--- config.mk ---
export PLATFORM = asap7
export DESIGN_NAME = pair_triple_pattern_gen_flat
export DESIGN_NICKNAME = d
export VERILOG_FILES = /design/src/rtl/pair_triple_pattern_gen_if.sv /design/src/rtl/pair_triple_pattern_gen.sv /design/src/flat_wrapper.sv
export SDC_FILE = /design/constraint.sdc
export NUM_CORES = 1
export LEC_CHECK = 0
export BUFFER_PORTS_ARGS = -buffer_cell BUFx2_ASAP7_75t_R
export CAP_MARGIN = 20
export CORE_MARGIN = 1
export CORE_UTILIZATION = 41
export CORNER = BC
export CTS_CLUSTER_SIZE = 40
export DETAILED_ROUTE_END_ITERATION = 12
export HOLD_SLACK_MARGIN = 2.0
export SLEW_MARGIN = 20
export SYNTH_ARGS = -nofsm -noshare
export SYNTH_HDL_FRONTEND = slang
export SYNTH_SLANG_ARGS = --single-unit
export TNS_END_PERCENT = 30
--- constraint.sdc ---
# times in ps, capacitances in fF
create_clock -name clk -period 230 [get_ports clk]
set_input_delay 23 -clock clk [delete_from_list [all_inputs] [get_ports clk]]
set_output_delay 23 -clock clk [all_outputs]
set_load 0.5 [all_outputs]
--- src/rtl/pair_triple_pattern_gen_if.sv ---
// Request and pattern stream bundle for the pair/triple pattern generator.
// The master side issues requests and consumes patterns; the slave side is the generator.
interface pair_triple_pattern_gen_if #(
   parameter int p_count_nbits = 4
);
   // Both channels use val/rdy: a transfer happens on a posedge where val and rdy
   // are both 1; the sender holds its payload stable while val=1 and rdy=0.
   logic                     req_val;
   logic                     req_rdy;
   logic [1:0]               req_mode;
   logic [p_count_nbits-1:0] req_count;
   logic                     out_val;
   logic                     out_rdy;
   logic                     out_in0;
   logic                     out_in1;
   logic                     out_in2;
   logic                     out_last;

   modport master (
      output req_val, req_mode, req_count, out_rdy,
      input  req_rdy, out_val, out_in0, out_in1, out_in2, out_last
   );

   modport slave (
      input  req_val, req_mode, req_count, out_rdy,
      output req_rdy, out_val, out_in0, out_in1, out_in2, out_last
   );
endinterface

--- src/rtl/pair_triple_pattern_gen.sv ---
// Walks the eight 3-bit minterms and streams those whose 2-of-3 majority
// matches the requested class, a requested number of times.
module pair_triple_pattern_gen #(
   parameter int p_count_nbits = 4
) (
   input  logic                         clk,
   input  logic                         rst,
   pair_triple_pattern_gen_if.slave     bus,
   output logic [1:0]                   state_dbg
);
   typedef enum logic [1:0] {
      IDLE   = 2'd0,
      SEARCH = 2'd1,
      SEND   = 2'd2
   } state_t;

   state_t                   state, state_n;
   logic [2:0]               idx, idx_n;
   logic [p_count_nbits-1:0] remaining, remaining_n;
   logic [1:0]               mode, mode_n;
   logic                     val_q, val_n;
   logic [2:0]               pat_q, pat_n;
   logic                     last_q, last_n;
   logic                     maj;
   logic                     match;

   assign maj   = (idx[2] & idx[1]) | (idx[2] & idx[0]) | (idx[1] & idx[0]);
   assign match = mode[1] | (mode[0] == maj);

   always_comb begin
      state_n     = state;
      idx_n       = idx;
      remaining_n = remaining;
      mode_n      = mode;
      val_n       = val_q;
      pat_n       = pat_q;
      last_n      = last_q;
      case (state)
         IDLE: begin
            val_n = 1'b0;
            if (bus.req_val) begin
               mode_n      = bus.req_mode;
               remaining_n = bus.req_count;
               if (bus.req_count != '0) state_n = SEARCH;
            end
         end
         SEARCH: begin
            idx_n = idx + 3'd1;
            if (match) begin
               pat_n   = idx;
               val_n   = 1'b1;
               last_n  = (remaining == p_count_nbits'(1));
               state_n = SEND;
            end
         end
         SEND: begin
            // idx stays put here so the next search resumes after the sent pattern
            if (bus.out_rdy) begin
               remaining_n = remaining - p_count_nbits'(1);
               val_n       = 1'b0;
               last_n      = 1'b0;
               state_n     = (remaining == p_count_nbits'(1)) ? IDLE : SEARCH;
            end
         end
         default: state_n = IDLE;
      endcase
   end

   always_ff @(posedge clk) begin
      if (rst) begin
         state     <= IDLE;
         idx       <= 3'd0;
         remaining <= '0;
         mode      <= 2'd0;
         val_q     <= 1'b0;
         pat_q     <= 3'd0;
         last_q    <= 1'b0;
      end else begin
         state     <= state_n;
         idx       <= idx_n;
         remaining <= remaining_n;
         mode      <= mode_n;
         val_q     <= val_n;
         pat_q     <= pat_n;
         last_q    <= last_n;
      end
   end

   assign bus.req_rdy  = (state == IDLE);
   assign bus.out_val  = val_q;
   assign bus.out_in0  = pat_q[2];
   assign bus.out_in1  = pat_q[1];
   assign bus.out_in2  = pat_q[0];
   assign bus.out_last = last_q;
   assign state_dbg    = state;
endmodule

--- src/flat_wrapper.sv ---
// flat-port wrapper written by rule: the top's interface ports become plain ports
module pair_triple_pattern_gen_flat 
#(
   parameter int p_count_nbits = 4
)
  (clk, rst, state_dbg, bus_req_val, bus_req_mode, bus_req_count, bus_out_rdy, bus_req_rdy, bus_out_val, bus_out_in0, bus_out_in1, bus_out_in2, bus_out_last);
  pair_triple_pattern_gen_if #(.p_count_nbits(p_count_nbits)) bus_i ();
  input  logic clk;
  input  logic rst;
  output logic [1:0] state_dbg;
  input wire logic [$bits(bus_i.req_val)-1:0] bus_req_val;
  input wire logic [$bits(bus_i.req_mode)-1:0] bus_req_mode;
  input wire logic [$bits(bus_i.req_count)-1:0] bus_req_count;
  input wire logic [$bits(bus_i.out_rdy)-1:0] bus_out_rdy;
  output wire logic [$bits(bus_i.req_rdy)-1:0] bus_req_rdy;
  output wire logic [$bits(bus_i.out_val)-1:0] bus_out_val;
  output wire logic [$bits(bus_i.out_in0)-1:0] bus_out_in0;
  output wire logic [$bits(bus_i.out_in1)-1:0] bus_out_in1;
  output wire logic [$bits(bus_i.out_in2)-1:0] bus_out_in2;
  output wire logic [$bits(bus_i.out_last)-1:0] bus_out_last;
  assign bus_i.req_val = bus_req_val;
  assign bus_i.req_mode = bus_req_mode;
  assign bus_i.req_count = bus_req_count;
  assign bus_i.out_rdy = bus_out_rdy;
  assign bus_req_rdy = bus_i.req_rdy;
  assign bus_out_val = bus_i.out_val;
  assign bus_out_in0 = bus_i.out_in0;
  assign bus_out_in1 = bus_i.out_in1;
  assign bus_out_in2 = bus_i.out_in2;
  assign bus_out_last = bus_i.out_last;
  pair_triple_pattern_gen #(.p_count_nbits(p_count_nbits)) u_core (.clk(clk), .rst(rst), .bus(bus_i), .state_dbg(state_dbg));
endmodule
# After elaboration in Yosys (flattened, before gate mapping)
# Index checks and enable logic that the tools add are counted.
[word_totals] regBits=16 latch_bits=0 ram_bits=0 rom_bits=0 inputBits=10 memories=0
[op_classes] n_addsub=2 n_mul=0 div=0 magnitude_cmp=0 eq_ne=8 shift=0 muxes=14 bitwise=6 reduce_logical=11
[op_table] operator="$reduce_and 3->1" n=3
[op_table] operator="$mux 2" n=4
[op_table] operator="$mux 4" n=2
[op_table] operator="$pmux 4 s2" n=1
[op_table] operator="$pmux 2 s3" n=1
[op_table] operator="$eq 4x1->1 const B" n=1
[op_table] operator="$mux 1" n=4
[op_table] operator="$ne 2x1->1 const B" n=2
[op_table] operator="$ne 2x2->1 const B" n=2
[op_table] operator="$reduce_and 2->1" n=2
[op_table] operator="$reduce_and 4->1" n=1
[op_table] operator="$reduce_bool 2->1" n=2
[op_table] operator="$reduce_bool 4->1" n=1
[op_table] operator="$sub 4x1->4 const B" n=1
[op_table] operator="$add 3x1->3 const B" n=1
[op_table] operator="$and 1x1->1" n=3
[op_table] operator="$or 1x1->1" n=3
[op_table] operator="$pmux 1 s3" n=1
[op_table] operator="$reduce_bool 3->1" n=1
[op_table] operator="$eq 2x1->1 const B" n=1
[op_table] operator="$eq 2x2->1 const B" n=1
[op_table] operator="$logic_not 2->1" n=1
[op_table] operator="$pmux 1 s2" n=1
[op_table] operator="$eq 1x1->1" n=1

# Depth between registers and ports, before layout
# Gate-level depths: netlist of the first run.
[logic_depth] ltp_word=7 depth_mapped=6 ltp_nobuf=5

# Least setup slack after synthesis of the first run
# Ideal clock, no wire load.
[synth_path] path_kind="reg-to-reg" start="register u_core.idx[1]" end="register u_core.last_q (netlist: u_core.bus.out_last)" setup_time_ps=15.1 arrival_ps=150.6 required_time_ps=214.9 slack_ps=64.4 path_stages_with_launch=6 period_less_slack_ps=165.6 path_cell_list="DFFHQNx1 -> MAJx2 -> XOR2x2 -> AO21x2 -> OA211x2 -> OA21x2"
[synth_between] elab_chain_len=7 word_cells_on_any_way=8 cone_classes="eq/ne: 2; bitwise: 5; reduce/logical: 1"
[synth_lines] item="start: declaration" line="pair_triple_pattern_gen.sv:18" source="logic [2:0] idx, idx_n;"
[synth_lines] item="start signal: assignment" line="pair_triple_pattern_gen.sv:80" source="idx <= idx_n;"
[synth_lines] item="$and 1x1->1" line="pair_triple_pattern_gen.sv:27" source="assign maj = (idx[2] & idx[1]) | (idx[2] & idx[0]) | (idx[1] & idx[0]);"
[synth_lines] item="$or 1x1->1" line="pair_triple_pattern_gen.sv:27"
[synth_lines] item="$or 1x1->1 *" line="pair_triple_pattern_gen.sv:27"
[synth_lines] item="$eq 1x1->1 *" line="pair_triple_pattern_gen.sv:28" source="assign match = mode[1] | (mode[0] == maj);"
[synth_lines] item="$or 1x1->1 *" line="pair_triple_pattern_gen.sv:28"
[synth_lines] item="$ne 2x1->1 (no source line) *"
[synth_lines] item="$reduce_and 3->1 (no source line) *"
[synth_lines] item="end signal: assignment" line="pair_triple_pattern_gen.sv:85" source="last_q <= last_n;"
[synth_lines] item="end: declaration" line="pair_triple_pattern_gen.sv:23" source="logic last_q, last_n;"
# Every way passes the cells marked *; elsewhere a longest branch is shown, timed or not.
# A chain may end at the register's enable or synchronous reset.

# Worst setup path after layout of the first run
[layout_path] start="register u_core.state[1] (netlist: u_core.state_dbg[1])" end="register u_core.idx[2]"
[layout_between] elab_chain_len=1
[layout_lines] item="start: declaration" line="pair_triple_pattern_gen.sv:17" source="state_t state, state_n;"
[layout_lines] item="start signal: assignment" line="pair_triple_pattern_gen.sv:79" source="state <= state_n;"
[layout_lines] item="$eq 2x1->1" line="pair_triple_pattern_gen.sv:38" source="case (state)"
# No other way between the ends.

==> results of run 1 <==
==> power by group <==
group          switching, uW  internal, uW
clock                   35.0          28.1
sequential              13.1           121
combinational           33.8          36.9
total                   81.9           186
==> synthesized netlist by cell type, types with 2 or more instances <==
cell type	n	area [um2]
AO32x1	2	0.2333
AND2x2	6	0.5249
OA211x2	6	0.6998
NAND2x2	2	0.2916
NAND2x1	8	0.6998
AND3x1	5	0.4374
DFFHQNx1	16	4.666
OR3x1	3	0.2624
AO21x1	3	0.2624
OAI21x1	3	0.3499
BUFx6f	2	0.2916
OA21x2	5	0.5103
OR2x2	2	0.1750
XOR2x2	2	0.3208
INVx1	9	0.3937
AND4x1	2	0.2041
AOI21x1	5	0.5832
OR4x1	2	0.2041
==> layout by cell type (no fill, tap or decap), types with 2 or more instances in the layout <==
master,count
DFFHQNx1,16
BUFx2,21
INVx1,9
OR3x1,3
AO21x1,3
NAND2x2,2
OR4x1,2
AND2x2,6
OA21x2,5
AND4x1,2
NAND2x1,8
AOI21x1,5
AND3x1,5
OR2x2,2
OAI21x1,3
OA211x2,6
XOR2x2,2
AO32x1,2
==> final timing paths <==
kind                         to
max               u_core.idx[2]
min              u_core.mode[0]
max reg2reg       u_core.idx[2]
min reg2reg  u_core.bus.out_val
==> per-stage QoR <==
step                cell area, um2  util (%)
global placement             14.04     51.20
global route                 14.45     52.68
floorplan                    12.06         -
detailed placement           14.04     51.20
CTS                          14.45     52.68
finish                       14.45     52.68
==> layer usage <==
metal / share of wire [%] / wire length (um) / up-vias / track usage (%)
M2: 44 / 92 / 441 / 11.61
M1: - / - / 355 / -
M6: 0 / 0 / 0 / 0
M7: 0 / 0 / - / 0
M5: 3.8 / 8 / 0 / 2.069
M4: 9.1 / 19 / 11 / 2.391
M3: 42 / 88 / 41 / 8.458
==> flip-flops by register name, indices dropped and copies added, names as in the netlist <==
register and cells:
u_core.bus.out_last 1, u_core.remaining 4, u_core.pat_q 3, u_core.idx 3, u_core.bus.out_val 1, u_core.state_dbg 2
u_core.mode 2
==> layout make-up <==
| type | count | area (um2) |
|---|---|---|
| fillers | 165 | 12.98 |
| multi-input cells | 62 | 6.503 |
| flip-flops and latches | 16 | 4.666 |
| repair buffers | 18 | 1.312 |
| well taps | 38 | 1.108 |
| inverters | 11 | 0.5249 |
| clock buffers | 4 | 0.3353 |
==> kinds of logic after synthesis <==
kind of cell             count (synthesis)  share of synthesized area [%]
AND/OR/NAND/NOR                         32                          25.15
AO/OA/AOI/OAI                           27                          25.03
flip-flops                              16                          38.69
buffers and inverters                   14                          7.376
XOR/XNOR                                 2                          2.660
adder cells (fa/ha/maj)                  1                          1.088
==> timing repair <==
action                                  CTS  global route
endpoints found under the hold margin     2             0
setup buffers                             0             0
hold buffers                              1             0
endpoints found under the setup margin    0             0
==> flow_summary_export.csv, run 1 <==
group,metric,value,unit
setup_path,cp.arrival,197,ps
yosys,synth_area,12.06,um2
setup_path,cpPeakStageDelay,61,ps
place,routabilityCongestion,0.4891,
place,dp_hpwl,163.5,um
power_and_ir_drop,power.leakage,0.008764,uW
clocking,cts.sinks,16,
power_and_ir_drop,peakVddDrop,7.215,mV
floorplan,rows,19,
setup_path,cp_slowest_cell,"DFFHQNx1",
floorplan,die_h,7.422,um
clocking,clkTransAtPathRegs,22,ps
job,maxCapViolations,0,
floorplan,dieArea,55.09,um2
yosys,synth_cells,92,
yosys,synth_ff_type,"DFFHQNx1",
hold_path,min_from,"bus_req_mode[0]",
status,status,"finished, final reports clean",
route,ant_nets,0,
timing,max_freq,5875,MHz
place,numPlacedInstances,144,
global_routing,first_global_vias,833,
route,drc,0,
route,routed_via_density,5.691,
place,port_buffers,17,
global_routing,grt_use_total,4.970,%
setup_path,r2r_slack,60,ps
timing,whs,8.163,ps
yosys,syn_nets,102,
yosys,synth-async-reset-ratio,0,%
yosys,ys_types,27,
global_routing,grt_pass1_wl,357,um
power_and_ir_drop,power.density,18560,nW/um2
cells_and_area,area_delta_synth_final,19.83,%
clocking,cts_made_buffers,3,
setup_path,r2r-start,"u_core.state_dbg[1]",
hold_path,hold_path.class,"in2reg",
timing,slew_headroom,80.05,%
clocking,cts_tree,"built",
clocking,cts.repair.resized,0,
cells_and_area,drive_above_1_share,45.05,%
timing,fin_crit,170.2,ps
clocking,max-clock-path-buffers,2,
clocking,htreeDepth,1,
yosys,synth-seq-cells,16,
timing,tightest_slew,63.85,ps
setup_path,critPathMaxFanout,8,
hold_path,worstHoldPathCells,2,
timing,setup_viol_count_final,0,
timing,clock_skew,2.775,ps
global_routing,grt_max_degree,15,
route,routed_wl,209,um
cells_and_area,stdcell_count,149,
setup_path,criticalPathCategory,"reg2reg",
floorplan,core_area,27.43,um2
floorplan,initial_core_util,43.97,%
setup_path,cp-startpoint,"u_core.state_dbg[1]",
setup_path,crit_family,"simple AND/OR/NAND/NOR gates",
floorplan,pin_count,18,
timing,rsz0062_at_grt,"false",
floorplan,die_w,7.422,um
route,first_pass_iters,3,
setup_path,crit_path_start_kind,"flop",
yosys,avgSynthCellArea,0.1311,um2
yosys,yosysWarnings,1,
route,wl_per_cell,1.403,um
cells_and_area,antenna_cells,0,
timing,finalCritPeriodShare,74.01,%
route,drt_iter0_markers,16,
setup_path,crit_cells,5,
setup_path,cp_num_buf_inv,1,
timing,slew_violations,0,
timing,finalWorstSetupSlack,59.78,ps
clocking,clock_latency,33,ps
power_and_ir_drop,finalPower,268.2,uW
timing,hold_viol,0,
place,dp_slack,57.43,ps
yosys,ys_seq_area_share,38.69,%
setup_path,worst-endpoint-required,257,ps
setup_path,crit_chain,"INVx3, OR3x1, OR2x2, XOR2x2, AND2x2",
clocking,root_buffer,"BUFx2",
route,vias,848,
global_routing,overflow,0,
timing,tns,0,ps
cells_and_area,fin_nets,122,
setup_path,rr_worst_depth,5,
setup_path,end_kind,"flop",
(Power assumes the default switching activity.)
==> inputs of run 2 (changes only) <==
==> constraint.sdc (replaced) <==
# times in ps, capacitances in fF
create_clock -name clk -period 160 [get_ports clk]
set_input_delay 16 -clock clk [delete_from_list [all_inputs] [get_ports clk]]
set_output_delay 16 -clock clk [all_outputs]
set_load 0.5 [all_outputs]
==> flow_summary_export.csv, run 2 (synthesized netlist as in run 1, its figures left out) <==
group,metric,value,unit
status,status,"finished, final reports clean",
cells_and_area,largest_register,"u_core.remaining",
power_and_ir_drop,seqPwrFrac,45.4,%
timing,tns,0,ps
timing,max_freq,6459,MHz
route,vias,917,
setup_path,criticalPathCategory,"reg2reg",
floorplan,initial_core_util,43.97,%
place,numPlacedInstances,158,
route,wl_m3,93,um
power_and_ir_drop,finalPower,409.4,uW
floorplan,die_w,7.422,um
cells_and_area,largest_reg_flops,4,
timing,tightest_slew,65.07,ps
clocking,clock_latency,33,ps
cells_and_area,antenna_cells,0,
place,port_buffers,17,
route,routed_via_density,5.558,
clocking,cts.sinks,16,
power_and_ir_drop,p_sw_share,29.85,%
cells_and_area,fillers,164,
setup_path,critPathMaxFanout,7,
floorplan,dieArea,55.09,um2
cells_and_area,final_common_cell,"BUFx2",
power_and_ir_drop,p_int,287.1,uW
cells_and_area,reg_top3,"u_core.remaining (4), u_core.idx (3), u_core.pat_q (3)",
setup_path,r2r_slack,5,ps
timing,slew_violations,0,
clocking,root_buffer,"BUFx2",
place,placed_cell_area,15.38,um2
job,maxCapViolations,0,
timing,finalCritPeriodShare,96.76,%
cells_and_area,area_delta_synth_final,32.16,%
cells_and_area,layout_common_cells,"BUFx2, DFFHQNx1, BUFx3",
setup_path,worst-endpoint-required,185,ps
floorplan,pin_count,18,
timing,fin_crit,154.8,ps
setup_path,worstSetupEndpoint,"u_core.bus.out_last",
global_routing,grt_pass1_wl,384,um
timing,clock_skew,3.284,ps
power_and_ir_drop,peakVddDrop,10.30,mV
cells_and_area,fin_nets,138,
clocking,cts.repair.resized,0,
route,drt_iter0_markers,13,
route,routed_wl,220,um
clocking,htreeDepth,1,
setup_path,crit_path_start_kind,"flop",
setup_path,end_kind,"flop",
route,dr_wl_m4,22,um
timing,hold_viol,0,
setup_path,cp-startpoint,"u_core.idx[1]",
cells_and_area,stdcell_count,165,
power_and_ir_drop,power.leakage,0.01067,uW
cells_and_area,design_area,15.94,um2
clocking,cts_tree,"built",
setup_path,reg2reg_to,"u_core.bus.out_last",
route,wl_per_cell,1.333,um
setup_path,rr_worst_depth,5,
floorplan,die_h,7.422,um
timing,whs,3.411,ps
cells_and_area,drive_above_1_share,51.97,%
route,ant_nets,0,
place,routabilityCongestion,0.5000,
global_routing,grt_max_degree,15,
timing,slew_headroom,79.67,%
power_and_ir_drop,combinationalPowerShare,32.6,%
clocking,cts_setup_buffers,0,
clocking,clkTransAtPathRegs,22,ps
route,drt-m2-wl,100,um
clocking,cts_made_buffers,3,
setup_path,r2r-start,"u_core.idx[1]",
floorplan,rows,19,
power_and_ir_drop,power.density,25690,nW/um2
clocking,max-clock-path-buffers,2,
power_and_ir_drop,switchingPower,122.2,uW
route,drc,0,
global_routing,grt_use_total,5.252,%
floorplan,core_area,27.43,um2
setup_path,cp.arrival,180,ps
place,dp_hpwl,174.6,um
hold_path,hold_path.class,"in2reg",
route,first_pass_iters,2,
global_routing,overflow,0,
power_and_ir_drop,clock_power_share,22.0,%
timing,rsz0062_at_grt,"true",
timing,setup_viol_count_final,0,
global_routing,first_global_vias,878,
run 2: critical path: stages, from the launching register on:
cell      delay [ps]
DFFHQNx1          43
MAJx2             25
XOR2x2            22
AOI21x1           23
AND2x2            19
OA21x2            15
run 2: power groups by stage:
stage                     clock network (uW)  registers [uW]  logic [uW]
after floorplan                            0             192        90.4
after global placement                     0             192         132
after detailed placement                   0             192         133
after CTS                               91.6             186         135
after global routing                    94.8             187         140
final                                   89.9             186         134
run 2: area by class of cell:
type	instances	area, um2	area share (%)
timing repair buffer	34	2.799	17.57
multi-input combinational	62	6.503	40.81
tap	38	1.108	6.953
clock buffer	4	0.3353	2.104
sequential	16	4.666	29.28
inverter	11	0.5249	3.294
run 2: repair_timing:
action,4_1_cts,5_1_grt
hold buffers,3,0
hold endpoints to repair,4,0
setup endpoints to repair,0,1
run 2: worst min-delay path by stage:
stage	from	endpoint	depth (start not counted)
after floorplan	rst	u_core.bus.out_val	1
after global placement	rst	u_core.bus.out_val	2
after detailed placement	rst	u_core.bus.out_val	2
after CTS	rst	u_core.state_dbg[1]	3
after global routing	bus_out_rdy	u_core.state_dbg[1]	3
final	rst	u_core.bus.out_val	3
run 2: stage by stage:
stage / worst slack (ps) / util [%]
floorplan: -2.126 / -
global placement: 3.510 / 56.09
detailed placement: 1.402 / 56.09
CTS: 4.414 / 58.11
global route: -0.8041 / 58.11
finish: 5.186 / 58.11
run 2: per-layer routing:
layer	vias to the layer above	part of all wire, %	track usage (%)
M2	480	45	12.50
M4	8	10	3.116
M1	387	-	-
M6	0	0	0
M3	42	42	9.121
M7	-	0	0
M5	0	1.8	1.109
